File: src/rtl/time_disp_pkg.sv
// Shared definitions for the multiplexed BCD time display.
// Font, field encoding and scan-index sizing.
package time_disp_pkg;

  localparam int IDX_W = 3;
  localparam logic [IDX_W-1:0] IDX_LAST = 3'd5;

  // Active-low {g,f,e,d,c,b,a}
  localparam logic [6:0] SEG_0    = 7'h40;
  localparam logic [6:0] SEG_1    = 7'h79;
  localparam logic [6:0] SEG_2    = 7'h24;
  localparam logic [6:0] SEG_3    = 7'h30;
  localparam logic [6:0] SEG_4    = 7'h19;
  localparam logic [6:0] SEG_5    = 7'h12;
  localparam logic [6:0] SEG_6    = 7'h02;
  localparam logic [6:0] SEG_7    = 7'h78;
  localparam logic [6:0] SEG_8    = 7'h00;
  localparam logic [6:0] SEG_9    = 7'h10;
  localparam logic [6:0] SEG_DASH = 7'h3F;
  localparam logic [6:0] SEG_OFF  = 7'h7F;

  typedef enum logic [1:0] {
    FLD_NONE = 2'd0,
    FLD_HR   = 2'd1,
    FLD_MIN  = 2'd2,
    FLD_SEC  = 2'd3
  } fld_e;

  typedef struct packed {
    logic [7:0] hh;
    logic [7:0] mm;
    logic [7:0] ss;
    logic       pm;
    fld_e       sel;
  } snap_t;

  function automatic fld_e fld_of_idx(
    input logic [IDX_W-1:0] idx
  );
    fld_e f;
    case (idx)
      3'd0, 3'd1: f = FLD_SEC;
      3'd2, 3'd3: f = FLD_MIN;
      3'd4, 3'd5: f = FLD_HR;
      default:    f = FLD_NONE;
    endcase
    return f;
  endfunction

endpackage

File: src/rtl/bcd_to_7seg.sv
// Nibble to active-low 7-segment pattern.
// Non-decimal nibbles render as a dash.
module bcd_to_7seg
  import time_disp_pkg::*;
(
  input  logic [3:0] nib,
  output logic [6:0] seg_n
);

  always_comb begin
    seg_n = SEG_DASH;
    case (nib)
      4'd0:    seg_n = SEG_0;
      4'd1:    seg_n = SEG_1;
      4'd2:    seg_n = SEG_2;
      4'd3:    seg_n = SEG_3;
      4'd4:    seg_n = SEG_4;
      4'd5:    seg_n = SEG_5;
      4'd6:    seg_n = SEG_6;
      4'd7:    seg_n = SEG_7;
      4'd8:    seg_n = SEG_8;
      4'd9:    seg_n = SEG_9;
      default: seg_n = SEG_DASH;
    endcase
  end

endmodule

File: src/rtl/bcd_time_scan_display.sv
// Six-digit HH.MM.SS scanner with per-frame snapshot,
// leading-zero blanking and field blink.
module bcd_time_scan_display
  import time_disp_pkg::*;
#(
  parameter int REFRESH_DIV  = 100000,
  parameter int BLINK_FRAMES = 64,
  parameter bit LZ_BLANK     = 1'b1
) (
  input  logic       clk,
  input  logic       reset,
  input  logic [7:0] hh,
  input  logic [7:0] mm,
  input  logic [7:0] ss,
  input  logic       pm,
  input  logic [1:0] blink_sel,
  output logic [6:0] seg_n,
  output logic       dp_n,
  output logic [5:0] an_n
);

  localparam int PW = $clog2(REFRESH_DIV);
  localparam int BW =
    (BLINK_FRAMES > 1) ? $clog2(BLINK_FRAMES) : 1;
  localparam logic [PW-1:0] P_LAST = PW'(REFRESH_DIV - 1);
  localparam logic [BW-1:0] B_LAST = BW'(BLINK_FRAMES - 1);

  logic [PW-1:0]    presc;
  logic [IDX_W-1:0] idx;
  logic [BW-1:0]    bcnt;
  logic             phase;
  snap_t            snap;
  snap_t            cur;
  snap_t            view;

  logic frame_start;
  logic presc_last;
  logic frame_end;

  assign cur = '{hh: hh, mm: mm, ss: ss,
                 pm: pm, sel: fld_e'(blink_sel)};

  assign presc_last  = (presc == P_LAST);
  assign frame_start = (presc == '0) && (idx == '0);
  assign frame_end   = presc_last && (idx == IDX_LAST);

  // The capture cycle already shows the new value
  assign view = frame_start ? cur : snap;

  always_ff @(posedge clk) begin
    if (reset) begin
      presc <= '0;
      idx   <= '0;
      bcnt  <= '0;
      phase <= 1'b0;
      snap  <= '0;
    end else begin
      presc <= presc_last ? '0 : presc + PW'(1);
      if (presc_last)
        idx <= (idx == IDX_LAST) ? '0 : idx + IDX_W'(1);
      if (frame_end) begin
        if (bcnt == B_LAST) begin
          bcnt  <= '0;
          phase <= ~phase;
        end else begin
          bcnt <= bcnt + BW'(1);
        end
      end
      if (frame_start)
        snap <= view;
    end
  end

  logic [3:0] nib;
  logic [6:0] font;
  logic       blank;
  logic       lz;
  logic [6:0] seg_d;
  logic       dp_d;
  logic [5:0] an_d;

  bcd_to_7seg u_dec (
    .nib   (nib),
    .seg_n (font)
  );

  always_comb begin
    nib = '0;
    case (idx)
      3'd0:    nib = view.ss[3:0];
      3'd1:    nib = view.ss[7:4];
      3'd2:    nib = view.mm[3:0];
      3'd3:    nib = view.mm[7:4];
      3'd4:    nib = view.hh[3:0];
      3'd5:    nib = view.hh[7:4];
      default: nib = '0;
    endcase
  end

  always_comb begin
    blank = phase && (view.sel != FLD_NONE) &&
            (view.sel == fld_of_idx(idx));
    lz    = LZ_BLANK && (idx == IDX_LAST) &&
            (nib == 4'd0);
    seg_d = (blank || lz) ? SEG_OFF : font;
    dp_d  = 1'b1;
    if (!blank) begin
      case (idx)
        3'd2, 3'd4: dp_d = 1'b0;
        3'd0:       dp_d = ~view.pm;
        default:    dp_d = 1'b1;
      endcase
    end
    an_d = ~(6'b000001 << idx);
  end

  always_ff @(posedge clk) begin
    if (reset) begin
      seg_n <= SEG_OFF;
      dp_n  <= 1'b1;
      an_n  <= 6'h3F;
    end else begin
      seg_n <= seg_d;
      dp_n  <= dp_d;
      an_n  <= an_d;
    end
  end

endmodule

File: config.mk
export PLATFORM = ihp-sg13g2
export DESIGN_NAME = bcd_time_scan_display
export DESIGN_NICKNAME = d
export VERILOG_FILES = /design/src/rtl/time_disp_pkg.sv /design/src/rtl/bcd_to_7seg.sv /design/src/rtl/bcd_time_scan_display.sv
export SDC_FILE = /design/constraint.sdc
export NUM_CORES = 1
export LEC_CHECK = 0
export ABC_CLOCK_PERIOD_IN_PS = 3330
export BUFFER_PORTS_ARGS = -buffer_cell sg13g2_buf_2
export CORE_MARGIN = 30
export CORE_UTILIZATION = 50
export CTS_BUF_LIST = sg13g2_buf_4 sg13g2_buf_8 sg13g2_buf_16
export DETAILED_ROUTE_END_ITERATION = 8
export GPL_TIMING_DRIVEN = 0
export MAX_ROUTING_LAYER = Metal4
export PLACE_DENSITY = 0.72
export RECOVER_POWER = 25
export SLEW_MARGIN = 10
export SYNTH_ARGS = -nofsm -noshare
export SYNTH_HDL_FRONTEND = slang
export SYNTH_SLANG_ARGS = --single-unit
File: constraint.sdc
create_clock -name clk -period 3.33 [get_ports clk]
set_input_delay 0.4995 -clock clk [delete_from_list [all_inputs] [get_ports clk]]
set_output_delay 0.4995 -clock clk [all_outputs]
set_load 0.01 [all_outputs]
# Word-level counts from Yosys, hierarchy flattened
# Memory sizes are Yosys's and may differ from the RTL's. A register that Yosys moved wholly into a read port is not among the register bits.
# Cells that the tools add are included.
# W data, S select, Z words.
[totals] register_bits=61 romBits=112 input_bits=29 output_inout_bits=14 n_memories=1
[classes] n_addsub=3 eq_ne=8 shift=1 mux=6 bitwise=3 n_reduce_logical=18
[mem_list] memory="(name not given)" words=16 width=7 read_ports=1 rd_ports_with_merged_regs=1 wr=0 line="bcd_to_7seg.sv:12" rtl="case (nib)"
[ops] cell="$mux W27" count=1
[ops] cell="$pmux W4 S6" count=1
[ops] cell="$add A17 B1 Y17 const B" count=1
[ops] cell="$eq A17 B17 Y1 const B" count=1
[ops] cell="$logic_not A17 Y1" count=1
[ops] cell="$reduce_or A2 Y1" count=7
[ops] cell="$add A6 B1 Y6 const B" count=1
[ops] cell="$eq A3 B2 Y1 const B" count=2
[ops] cell="$eq A3 B3 Y1 const B" count=2
[ops] cell="$eq A6 B6 Y1 const B" count=1
[ops] cell="$mux W6" count=1
[ops] cell="$not A6 Y6" count=1
[ops] cell="$pmux W2 S3" count=1
[ops] cell="$shl A1 B3 Y6 const A" count=1
[ops] cell="$logic_and A1 B1 Y1" count=5
[ops] cell="$logic_not A4 Y1" count=1
[ops] cell="$add A3 B1 Y3 const B" count=1
[ops] cell="$eq A3 B1 Y1 const B" count=1
[ops] cell="$logic_not A3 Y1" count=1
[ops] cell="$mux W3" count=1
[ops] cell="$eq A2 B2 Y1" count=1
[ops] cell="$not A1 Y1" count=2
[ops] cell="$pmux W1 S2" count=1
[ops] cell="$reduce_and A2 Y1" count=1
[ops] cell="2 further kinds" count=2

# Logic depth before layout (Yosys ltp)
# Gate-level depths: netlist of run 1.
[depth] depth_word=8 depth_mapped=12 ltp_nobuf=8

# Modules after synthesis
# From an unflattened synthesis of run 1, not the netlist that was laid out.
[unflattened] hier_cells=352 area_unflattened_um2=6205.1
[by_module_without_submodules] mod="bcd_time_scan_display" instances=1 cells_per_inst=330 area_per_inst_um2=6007.4
[by_module_without_submodules] mod="bcd_to_7seg" instances=1 cells_per_inst=22 area_per_inst_um2=197.7

# Worst setup path after synthesis of run 1
# No wires, ideal clock.
[synth_timing] kind="flip-flop to flip-flop" startpoint="register idx[2]" endpoint="register seg_n[3]" setup_ps=132 arrival_ps=1772 t_required_ps=3198 path_slack_ps=1426 path_stages_with_launch=12 period_less_slack_ps=1904 cell_sequence="dfrbpq_1 > buf_16 > nor3_2 > nand4_1 > nor2_2 > buf_8 > mux2_1 > a221oi_1 > buf_8 > nand2_1 > a22oi_1 > nand4_1"
[synth_via] elab_chain_cells=8
[synth_lines] item="start: declaration" line="bcd_time_scan_display.sv:29" rtl="logic [IDX_W-1:0] idx;"
[synth_lines] item="start signal: assignment" line="bcd_time_scan_display.sv:60" rtl="idx <= (idx == IDX_LAST) ? '0 : idx + IDX_W'(1);"
[synth_lines] item="$logic_not A3 Y1" line="time_disp_pkg.sv:41, bcd_time_scan_display.sv:44, bcd_time_scan_display.sv:89"
[synth_lines] item="$logic_and A1 B1 Y1" line="bcd_time_scan_display.sv:44" rtl="assign frame_start = (presc == '0) && (idx == '0);"
[synth_lines] item="$mux W27" line="bcd_time_scan_display.sv:48" rtl="assign view = frame_start ? cur : snap;"
[synth_lines] item="$pmux W4 S6 or $reduce_bool A2 Y1 (tied branches)" line="bcd_time_scan_display.sv:89, bcd_time_scan_display.sv:101"
[synth_lines] item="$logic_not A4 Y1 or $logic_and A1 B1 Y1 (tied branches)" line="bcd_time_scan_display.sv:104, bcd_time_scan_display.sv:101"
[synth_lines] item="$logic_and A1 B1 Y1, on equally long branches" line="bcd_time_scan_display.sv:103, bcd_time_scan_display.sv:101"
[synth_lines] item="$logic_or A1 B1 Y1" line="bcd_time_scan_display.sv:105" rtl="seg_d = (blank || lz) ? SEG_OFF : font;"
[synth_lines] item="$reduce_or A2 Y1 (no source line)"
[synth_lines] item="end: declaration" line="bcd_time_scan_display.sv:17" rtl="output logic [6:0] seg_n,"
# Parallel ways exist; a longest one is shown, timed or not.
# A chain may end at the register's enable or synchronous reset.

# Final worst setup path of run 1
# Same ends and word-level chain as after synthesis.

==> results of run 1 <==
## routing by layer
layer / global-route usage [%] / wire length (µm)
Metal4: 0.139 / 229
Metal5: - / 0
Metal2: 13.0 / 5810
Metal3: 8.74 / 5180
## critical path, delay by kind of cell, from the launching register on
kind | cells | cell delay (ps)
multiplexers | 1 | 250
AO/OA/AOI/OAI | 2 | 320
buffers and inverters | 7 | 1050
AND/OR/NAND/NOR | 5 | 1020
flip-flops | 1 | 200
## logic make-up after synthesis
kind of cell | synth area share, %
AND/OR/NAND/NOR | 24.0
flip-flops | 52.9
AO/OA/AOI/OAI | 7.89
buffers and inverters | 5.53
XOR/XNOR | 5.76
multiplexers | 3.80
other | 0.115
## final timing paths
check                                           start                    end
worst min register to register  snap[17]$_SDFFE_PP0P_  snap[17]$_SDFFE_PP0P_
worst max register to register    idx[2]$_SDFFE_PP0P_    seg_n[3]$_SDFF_PP1_
worst max-delay path              idx[2]$_SDFFE_PP0P_    seg_n[3]$_SDFF_PP1_
worst min-delay path                            mm[6]  snap[17]$_SDFFE_PP0P_
## cells in the mapped netlist (4+ instances only)
| master | n |
|---|---|
| nand2b_1 | 7 |
| a21oi_1 | 30 |
| mux2_1 | 11 |
| buf_8 | 5 |
| nor3_1 | 4 |
| buf_4 | 5 |
| o21ai_1 | 14 |
| buf_1 | 10 |
| xnor2_1 | 9 |
| nand4_1 | 12 |
| xor2_1 | 16 |
| inv_1 | 4 |
| nand3_1 | 13 |
| nand2_1 | 57 |
| dfrbpq_1 | 68 |
| nor2b_1 | 13 |
| nor2_1 | 31 |
| and4_1 | 7 |
| a22oi_1 | 5 |
| and2_1 | 14 |
## registers in the layout, summed over array words and instances (netlist names)
| register | count |
|---|---|
| seg_n | 7 |
| an_n | 6 |
| phase | 1 |
| bcnt | 6 |
| idx | 3 |
| presc | 17 |
| snap | 27 |
| dp_n | 1 |
## area by class of cell
class / count / area, µm² / area share (%)
multi-input cells: 262 / 2600 / 32.5
inverters: 4 / 21.8 / 0.272
tie cells: 68 / 494 / 6.16
repair buffers: 57 / 463 / 5.78
flip-flops and latches: 68 / 3330 / 41.6
plain buffers: 23 / 294 / 3.67
clock inverters: 12 / 65.3 / 0.815
clock buffers: 17 / 740 / 9.24
## power by group through the flow
stage / clock, W / sequential, W / combinational, W
after floorplan: 0 / 0.00117 / 0.000135
after global placement: 0 / 0.00117 / 0.000186
after detailed placement: 0 / 0.00117 / 0.000196
after CTS: 0.00106 / 0.00116 / 0.000197
after global routing: 0.00109 / 0.00116 / 0.000214
final: 0.00104 / 0.00116 / 0.000194
## per-stage QoR
stage          hold slack, ps  instance area (µm²)  cells
3_3_place_gp              285                 7150    466
5_1_grt                   175                 8010    511
4_1_cts                   192                 8080    511
2_1_floorplan             276                 6780    425
3_5_place_dp              293                 7270    482
6_report                  211                 8010    511
## cells in the final DEF (no fill, tap or decap), types with 11 or more instances in the layout
| cell type | count |
|---|---|
| nor2b_1 | 13 |
| tiehi | 68 |
| nor2_1 | 31 |
| o21ai_1 | 14 |
| and2_1 | 14 |
| buf_16 | 17 |
| dfrbpq_1 | 68 |
| nand2_1 | 57 |
| nand3_1 | 13 |
| nand4_1 | 12 |
| buf_2 | 29 |
| xor2_1 | 16 |
| a21oi_1 | 30 |
| buf_1 | 42 |
| mux2_1 | 11 |
| inv_1 | 16 |
==> metrics, run 1 <==
status=finished with violations; failing checks=max-fanout violations; setup violators final=0; Routed wire per std cell=22.0 µm; Post-Route Utilization=65.3%; CP most frequent cell=buf_1; synth unique cells=34; Synth top area share=52.9%; hold path cells=3; Clock Skew=7.25 ps; post_cts resized=0; Die Y=172 µm; unrepaired setup endpoints after global routing=no; WP data required=3650 ps; initial antenna violation count=0; Detail Route Antenna Nets=0; grt total ovfl=0; critical path arrival=3290 ps; GRT Total Usage=7.43%; final setup margin=365 ps; Crit path largest cell delay=390 ps; number of global-route vias before repair=2893; sw frac=17.1%; max-fanout violation count=1; Die ar.=0.0297 mm²; # IOs=43; prevailing post-synth register cell=dfrbpq_1; Area growth, synth to finish=27.2%; DRC Markers=0; DP Worst Slack=456 ps; largest net degree at the start of global routing=17; hold crit path type=in -> reg; Max-Cap Viols=0; Initial DRT Pass Iterations=4; internal cell power=0.00198 W; share of cells above drive strength 1=11.9%; DP Wirelength=8790 µm; CTS Buf Count=17; port bufs=41; first-pass GRT wire length=17700 µm; clock slew at reported path FFs=30 ps; Synth Warn #=1; nets@finish=530; Seq/Total Area, Yosys=52.9%; CTS Buffer Depth=2; DRT Wirelength=11200 µm; clk root buf=buf_4; Period minus WS final=2960 ps; initial core utilization=51.4%; worst path cell trace=buf_16 > buf_1 > nor3_1 > buf_1 > nand4_1 > nor2_2 > buf_8 > buf_1 > mux2_1 > a221oi_1 > buf_8 > buf_1 > nand2_1 > a22oi_1 > nand4_1; Mapped Area=0.00630 mm²; crit path max fanout=8; Tapcells=0; setup TNS=0 ps; Chip Width=172 µm; Cell Rows=29; # clock sinks=68; Skew-Pair Late Insertion Delay=460 ps; logic gate share of total power=8.1%; Leak=314 nW; CP Class=reg -> reg; Max stage delay cell, worst path=nand4_1; final hold viol count=0; RePlAce Congestion=0.638; Post-CTS Setup Bufs=0; largest area contributor in the netlist=dfrbpq_1; Rel. slew slack=82.1%; via/cell ratio=5.38; Fmax=337 MHz; r2r setup slk=370 ps; sequential share of power=48.6%; Total Power=0.00239 W; CTS tree=done; Synth area leaders=dfrbpq_1 53%, nand2_1 6.6%, a21oi_1 4.3%, xor2_1 3.7%, nor2_1 3.6%; 1st-iter DRT viols=183; clock share of power=43.3%; fin crit share=89.0%; P per Cell Area=299 mW/mm²; synthesized instance count=358; routed vias=2748; Setup crit start kind=flop; FF-to-FF path depth=15; core area=0.0123 mm²; P_sw=0.000409 W; FILL cells=620; syn_area_per_cell=17.6 µm²; Max Slew Vio Count=0; antenna cells=0; #FFs+latches synth=68; worst slew pin tran=449 ps; cts hold-fix bufs=0; endpoint type of the worst setup path=flop; Clock H-tree levels=4; worst vdd ir=3790 µV
(Power assumes the default switching activity.)
==> run 2, diff against run 1 <==
--- a/config.mk
+++ b/config.mk
@@ -5,6 +5,7 @@
 export SDC_FILE = /design/constraint.sdc
 export NUM_CORES = 1
 export LEC_CHECK = 0
+export ABC_AREA = 1
 export ABC_CLOCK_PERIOD_IN_PS = 3330
 export BUFFER_PORTS_ARGS = -buffer_cell sg13g2_buf_2
 export CORE_MARGIN = 30
==> metrics, run 2 <==
first-pass GRT wire length=17900 µm (was 17700 µm); most frequent cells in the layout=68 x dfrbpq_1, 68 x tiehi, 46 x nand2b_1 (was 68 x dfrbpq_1, 68 x tiehi, 57 x nand2_1); Metal4 usage=0.0772% (was 0.139%); fin crit share=69.4% (was 89.0%); CTS tree=done (unchanged); synthesized instance count=382 (was 358); r2r setup slk=1020 ps (was 370 ps); share of cells above drive strength 1=14.7% (was 11.9%); most common cell in the netlist=dfrbpq_1 (unchanged); Period minus WS final=2310 ps (was 2960 ps); Routed wire per std cell=21.7 µm (was 22.0 µm); Largest register FFs=27 (unchanged); initial core utilization=51.1% (was 51.4%); initial antenna violation count=0 (unchanged); critical path arrival=2650 ps (was 3290 ps); FF-to-FF path depth=18 (was 15); core area=0.0122 mm² (was 0.0123 mm²); Die ar.=0.0294 mm² (was 0.0297 mm²); Synth Warn #=1 (unchanged); Die Y=171 µm (was 172 µm); crit path max fanout=8 (unchanged); worst slew pin tran=481 ps (was 449 ps); setup TNS=0 ps (unchanged); top cells by count, synth=68 x dfrbpq_1, 46 x nand2b_1, 40 x nand3_1 (was 68 x dfrbpq_1, 57 x nand2_1, 31 x nor2_1); failing checks=max-fanout violations (unchanged); Rel. slew slack=80.8% (was 82.1%); FILL cells=629 (was 620); Compound-Gate Fraction of Synth Area=2.72% (was 7.89%); Fin Hold WS=276 ps (was 211 ps); Post-CTS Setup Bufs=0 (unchanged); Detail Route Antenna Nets=0 (unchanged); nets@finish=550 (was 530); DRT Wirelength=11500 µm (was 11200 µm); largest net degree at the start of global routing=17 (unchanged); Synth top area share=53.7% (was 52.9%); hold path cells=3 (unchanged); WP data required=3670 ps (was 3650 ps); post-synthesis xor/xnor area fraction=0.468% (was 5.76%); largest area contributor in the netlist=dfrbpq_1 (unchanged); via/cell ratio=5.11 (was 5.38); hold crit path type=in -> reg (unchanged); post_cts resized=0 (unchanged); Synth area leaders=dfrbpq_1 54%, nand2b_1 6.7%, nand3_1 5.8%, nand2_1 4.6%, and3_1 4.5% (was dfrbpq_1 53%, nand2_1 6.6%, a21oi_1 4.3%, xor2_1 3.7%, nor2_1 3.6%); max-fanout violation count=1 (unchanged); status=finished with violations (unchanged); Clock Skew=27.7 ps (was 7.25 ps); gr busiest metal=Metal2 (unchanged); simple-gate portion of the synthesized area=36.5% (was 24.0%); footprint of the multi-input gates=0.00244 mm² (was 0.00260 mm²); number of global-route vias before repair=2804 (was 2893); #FFs+latches synth=68 (unchanged); DRC Markers=0 (unchanged); synth unique cells=28 (was 34); Mapped Area=0.00621 mm² (was 0.00630 mm²); Chip Width=171 µm (was 172 µm); prevailing post-synth register cell=dfrbpq_1 (unchanged); clock slew at reported path FFs=30 ps (about the same); # clock sinks=68 (unchanged); worst flop-to-flop path endpoint=seg_n[3]$_SDFF_PP1_ (unchanged); 1st-iter DRT viols=90 (was 183); most flop-heavy register=snap (unchanged); CTS Buffer Depth=2 (unchanged); Tapcells=0 (unchanged); Metal3 usage=7.97% (was 8.74%); unrepaired setup endpoints after global routing=no (unchanged); mux share of post-synthesis cell area=0% (was 3.80%); antenna cells=0 (unchanged); RePlAce Congestion=0.594 (was 0.638); worst hold endpoint=snap[26]$_SDFFE_PP0P_ (was snap[17]$_SDFFE_PP0P_); syn_area_per_cell=16.2 µm² (was 17.6 µm²); worst reg2reg startpoint=idx[1]$_SDFFE_PP0P_ (was idx[2]$_SDFFE_PP0P_); cts hold-fix bufs=0 (unchanged); CP Class=reg -> reg (unchanged); Largest regs=snap: 27 flops, presc: 17 flops, seg_n: 7 flops (unchanged); clk root buf=buf_4 (unchanged); worst vdd ir=4040 µV (was 3790 µV); grt total ovfl=0 (unchanged); # IOs=43 (unchanged); Skew-Pair Late Insertion Delay=470 ps (was 460 ps); Metal2 Use GR=15.0% (was 13.0%); Area growth, synth to finish=27.3% (was 27.2%); min-delay src=hh[7] (was mm[6]); Max-Cap Viols=0 (unchanged); P per Cell Area=304 mW/mm² (was 299 mW/mm²); Fmax=433 MHz (was 337 MHz); Initial DRT Pass Iterations=4 (unchanged); routed vias=2713 (was 2748); setup violators final=0 (unchanged); CTS Buf Count=17 (unchanged); Max Slew Vio Count=0 (unchanged); DP Wirelength=9040 µm (was 8790 µm); Setup crit start kind=flop (unchanged); Clock H-tree levels=4 (unchanged); final hold viol count=0 (unchanged); Cell Rows=29 (unchanged); Seq/Total Area, Yosys=53.7% (was 52.9%); Leak=311 nW (was 314 nW); endpoint type of the worst setup path=flop (unchanged); GRT Total Usage=7.72% (was 7.43%); Reg area=0.00333 mm² (unchanged); main combinational cell family by area after synthesis=simple AND/OR/NAND/NOR gates (unchanged); port bufs=42 (was 41)
## run 2: changes by cell type in the layout (fill, tap and decap cells not counted), sizes merged, moves of 16 or more
cell / delta
a21oi: -23
and3: +19
buf: -16
inv: +31
nand2b: +39
nand3: +27
nor3: +23
xor2: -16
## run 2: metrics by stage
stage / total power [W] / utilization, % / instances / setup WS (ps) / instance area (µm²)
after floorplan: 0.00132 / - / 449 / 1870 / 6690
after global placement: 0.00137 / 58.2 / 491 / 1560 / 7070
after detailed placement: 0.00138 / 58.9 / 502 / 1140 / 7150
after CTS: 0.00242 / 65.5 / 531 / 1110 / 7960
after global routing: 0.00249 / 65.0 / 531 / 784 / 7900
final: 0.00240 / 65.0 / 531 / 1020 / 7900
## run 2: critical path: stages, from the launching register on
cell      delay (ps)
dfrbpq_1         170
buf_1            140
nor2_1           100
nand2_1           90
nor2_1            90
nand2_1           70
nor2b_2          120
buf_8            110
buf_1            200
buf_8            130
buf_1            170
nand2b_1         110
nand3_1           50
nand3_1          150
nor2_2           170
inv_4             60
nor2_2            60
a21oi_2          120
nand3_1           70
## run 2: layout make-up
cell class	instances	area share, %
Buffer	11	2.11
Clock buffer	17	9.37
Clock inverter	12	0.827
Inverter	35	2.69
Multi-Input combinational cell	267	30.9
Sequential cell	68	42.2
Tie cell	68	6.25
Timing Repair Buffer	53	5.65
## run 2: power by group
part           total (W)  switching (W)  internal [W]
Clock            0.00104       0.000293      0.000746
Sequential       0.00117     0.00000850       0.00116
Combinational   0.000200       0.000111     0.0000892
Total            0.00240       0.000413       0.00199
## run 2: how the worst max path moves through the flow
stage               cells past startpoint  slack [ps]                 from             endpoint
floorplan                              15        1870  idx[1]$_SDFFE_PP0P_  seg_n[3]$_SDFF_PP1_
global placement                       14        1560  presc[8]$_SDFF_PP0_  seg_n[3]$_SDFF_PP1_
detailed placement                     17        1140  presc[8]$_SDFF_PP0_  seg_n[3]$_SDFF_PP1_
CTS                                    17        1110  presc[8]$_SDFF_PP0_  seg_n[3]$_SDFF_PP1_
global route                           15         780  idx[1]$_SDFFE_PP0P_  seg_n[3]$_SDFF_PP1_
finish                                 18        1020  idx[1]$_SDFFE_PP0P_  seg_n[3]$_SDFF_PP1_
## run 2: cell families (layout without fill, tap and decap cells)
logic type / Yosys count / after routing
simple gates: 247 / 247
flops: 68 / 68
buf+inv: 46 / 128
compound gates: 18 / 18
xor+xnor: 2 / 2
other cells: 1 / 68
## run 2: layer usage
layer	vias to the layer above	part of all wire (%)	routed length, µm
Metal1	1515	-	-
Metal2	1145	58	6710
Metal3	53	39	4500
Metal4	0	2.6	296
Metal5	-	0	0
==> run 3, diff against run 2 <==
--- a/config.mk
+++ b/config.mk
@@ -6,7 +6,7 @@
 export NUM_CORES = 1
 export LEC_CHECK = 0
 export ABC_AREA = 1
-export ABC_CLOCK_PERIOD_IN_PS = 3330
+export ABC_CLOCK_PERIOD_IN_PS = 2050
 export BUFFER_PORTS_ARGS = -buffer_cell sg13g2_buf_2
 export CORE_MARGIN = 30
 export CORE_UTILIZATION = 50
@@ -14,7 +14,7 @@
 export DETAILED_ROUTE_END_ITERATION = 8
 export GPL_TIMING_DRIVEN = 0
 export MAX_ROUTING_LAYER = Metal4
-export PLACE_DENSITY = 0.72
+export PLACE_DENSITY = 0.75
 export RECOVER_POWER = 25
 export SLEW_MARGIN = 10
 export SYNTH_ARGS = -nofsm -noshare
==> constraint.sdc (replaced) <==
create_clock -name clk -period 2.05 [get_ports clk]
set_input_delay 0.3075 -clock clk [delete_from_list [all_inputs] [get_ports clk]]
set_output_delay 0.3075 -clock clk [all_outputs]
set_load 0.01 [all_outputs]
==> metrics, run 3 (synthesized netlist as in run 2, its figures left out) <==
1st-iter DRT viols=109 (was 90); Tapcells=0 (unchanged); setup violators final=0 (unchanged); final hold viol count=0 (unchanged); routed vias=2780 (was 2713); Max Slew Vio Count=0 (unchanged); CTS Buffer Depth=2 (unchanged); critical path arrival=2220 ps (was 2650 ps); failing checks=max-fanout violations (unchanged); Largest register FFs=27 (unchanged); share of cells above drive strength 1=16.0% (was 14.7%); worst vdd ir=5960 µV (was 4040 µV); Leak=306 nW (was 311 nW); Cell Rows=29 (unchanged); Skew-Pair Late Insertion Delay=460 ps (was 470 ps); Routed wire per std cell=21.7 µm (about the same); initial core utilization=51.1% (unchanged); grt total ovfl=0 (unchanged); FF-to-FF path depth=16 (was 18); worst flop-to-flop path endpoint=seg_n[4]$_SDFF_PP1_ (was seg_n[3]$_SDFF_PP1_); WP data required=2380 ps (was 3670 ps); Clock H-tree levels=4 (unchanged); DP Wirelength=9070 µm (was 9040 µm); r2r setup slk=150 ps (was 1020 ps); initial antenna violation count=0 (unchanged); fin crit share=92.6% (was 69.4%); CTS Buf Count=17 (unchanged); nets@finish=562 (was 550); hold path cells=4 (was 3); crit path max fanout=8 (unchanged); most flop-heavy register=snap (unchanged); Period minus WS final=1900 ps (was 2310 ps); max-fanout violation count=1 (unchanged); Chip Width=171 µm (unchanged); status=finished with violations (unchanged); fin area=0.00805 mm² (was 0.00790 mm²); Max stage delay cell, worst path=dfrbpq_1 (was buf_1); clk root buf=buf_4 (unchanged); Initial DRT Pass Iterations=4 (unchanged); clock slew at reported path FFs=30 ps (about the same); # IOs=43 (unchanged); largest net degree at the start of global routing=17 (unchanged); via/cell ratio=5.12 (was 5.11); endpoint type of the worst setup path=flop (unchanged); Fmax=527 MHz (was 433 MHz); min-delay src=reset (was hh[7]); worst reg2reg startpoint=presc[15]$_SDFF_PP0_ (was idx[1]$_SDFFE_PP0P_); # clock sinks=68 (unchanged); Largest regs=snap: 27 flops, presc: 17 flops, seg_n: 7 flops (unchanged); antenna cells=0 (unchanged); hold crit path type=in -> reg (unchanged); Clock Skew=6.88 ps (was 27.7 ps); worst hold endpoint=presc[16]$_SDFF_PP0_ (was snap[26]$_SDFFE_PP0P_); setup TNS=0 ps (unchanged); port bufs=42 (unchanged); Placed Area=0.00715 mm² (unchanged); Setup crit start kind=flop (unchanged); RePlAce Congestion=0.580 (was 0.594); Die Y=171 µm (unchanged); CTS tree=done (unchanged); GRT Total Usage=7.84% (was 7.72%); DRC Markers=0 (unchanged); Detail Route Antenna Nets=0 (unchanged); Max-Cap Viols=0 (unchanged); number of global-route vias before repair=2862 (was 2804); Worst setup startpoint=presc[15]$_SDFF_PP0_ (was idx[1]$_SDFFE_PP0P_); Reg area=0.00333 mm² (unchanged); footprint of the multi-input gates=0.00247 mm² (was 0.00244 mm²); Rel. slew slack=80.5% (was 80.8%); Area growth, synth to finish=29.7% (was 27.3%); P per Cell Area=487 mW/mm² (was 304 mW/mm²); FILL cells=620 (was 629); core area=0.0122 mm² (unchanged); DRT Wirelength=11800 µm (was 11500 µm); Worst path top cell family by delay=simple AND/OR/NAND/NOR gates (unchanged); most frequent cells in the layout=68 x dfrbpq_1, 68 x tiehi, 46 x nand2b_1 (unchanged); worst slew pin tran=490 ps (was 481 ps); first-pass GRT wire length=18300 µm (was 17900 µm); Crit path largest cell delay=210 ps (was 200 ps); CP bufs+invs=5 (was 6); worst path cell trace=nor2_1 > nand2_1 > nor2_1 > nand3_1 > buf_4 > buf_4 > buf_16 > buf_2 > o21ai_1 > nand2_1 > nand3_1 > nor2_2 > inv_4 > nor2_2 > a21oi_2 > nand3_1 (was buf_1 > nor2_1 > nand2_1 > nor2_1 > nand2_1 > nor2b_2 > buf_8 > buf_1 > buf_8 > buf_1 > nand2b_1 > nand3_1 > nand3_1 > nor2_2 > inv_4 > nor2_2 > a21oi_2 > nand3_1); Die ar.=0.0294 mm² (unchanged); CP Class=reg -> reg (unchanged); CP most frequent cell=nand3_1; cts hold-fix bufs=0 (unchanged)
[run 3: cell count changes in the layout (fill, tap and decap cells not counted), sizes merged]
cell  delta
buf     +12
[run 3: final cells by class]
cell class	instances	share of cell area [%]
sequential	68	41.4
multi-input combinational	267	30.7
clock buffer	17	9.20
timing repair buffer	65	6.81
tie	68	6.13
inverter	35	2.64
buffer	11	2.37
clock inverter	12	0.811
[run 3: routing by layer]
| metal | track usage [%] | vias up | wire length (µm) |
|---|---|---|---|
| Metal5 | - | - | 0 |
| Metal4 | 0.123 | 0 | 375 |
| Metal3 | 8.00 | 54 | 4520 |
| Metal2 | 15.3 | 1181 | 6910 |
| Metal1 | - | 1545 | - |
[run 3: worst max-delay path by stage]
stage	slack (ps)	end	depth (start not counted)
global placement	290	seg_n[4]$_SDFF_PP1_	14
finish	150	seg_n[4]$_SDFF_PP1_	16
CTS	20	seg_n[0]$_SDFF_PP1_	18
global route	-20	seg_n[6]$_SDFF_PP1_	16
floorplan	590	seg_n[3]$_SDFF_PP1_	15
detailed placement	-140	seg_n[4]$_SDFF_PP1_	16
[run 3: what timing repair did]
action / CTS / global route
gates resized for setup: 3 / 9
setup buffers: 2 / 10
endpoints found under the setup margin: 7 / 7
hold endpoints to repair: 0 / 0
pin swaps: 2 / 10
[run 3: worst reg2reg max path, stage delays in order, from the launching register on]
cell	delay [ps]
dfrbpq_1	210
nor2_1	80
nand2_1	70
nor2_1	90
nand3_1	170
buf_4	130
buf_4	110
buf_16	90
buf_2	110
o21ai_1	130
nand2_1	80
nand3_1	90
nor2_2	80
inv_4	40
nor2_2	40
a21oi_2	140
nand3_1	110
[run 3: stage by stage]
step           std cells  setup slack [ps]  util (%)  total power [W]  hold slack (ps)
2_1_floorplan        449               592         -          0.00214              259
3_3_place_gp         491               291      58.2          0.00222              272
3_5_place_dp         502              -145      58.9          0.00224              278
4_1_cts              533              20.9      65.7          0.00394             53.1
5_1_grt              543             -22.9      66.2          0.00405             57.1
6_report             543               153      66.2          0.00392             65.7
[run 3: power by group]
part / internal, W / switching, W
Clock: 0.00121 / 0.000467
Combinational: 0.000160 / 0.000187
Sequential: 0.00188 / 0.0000139
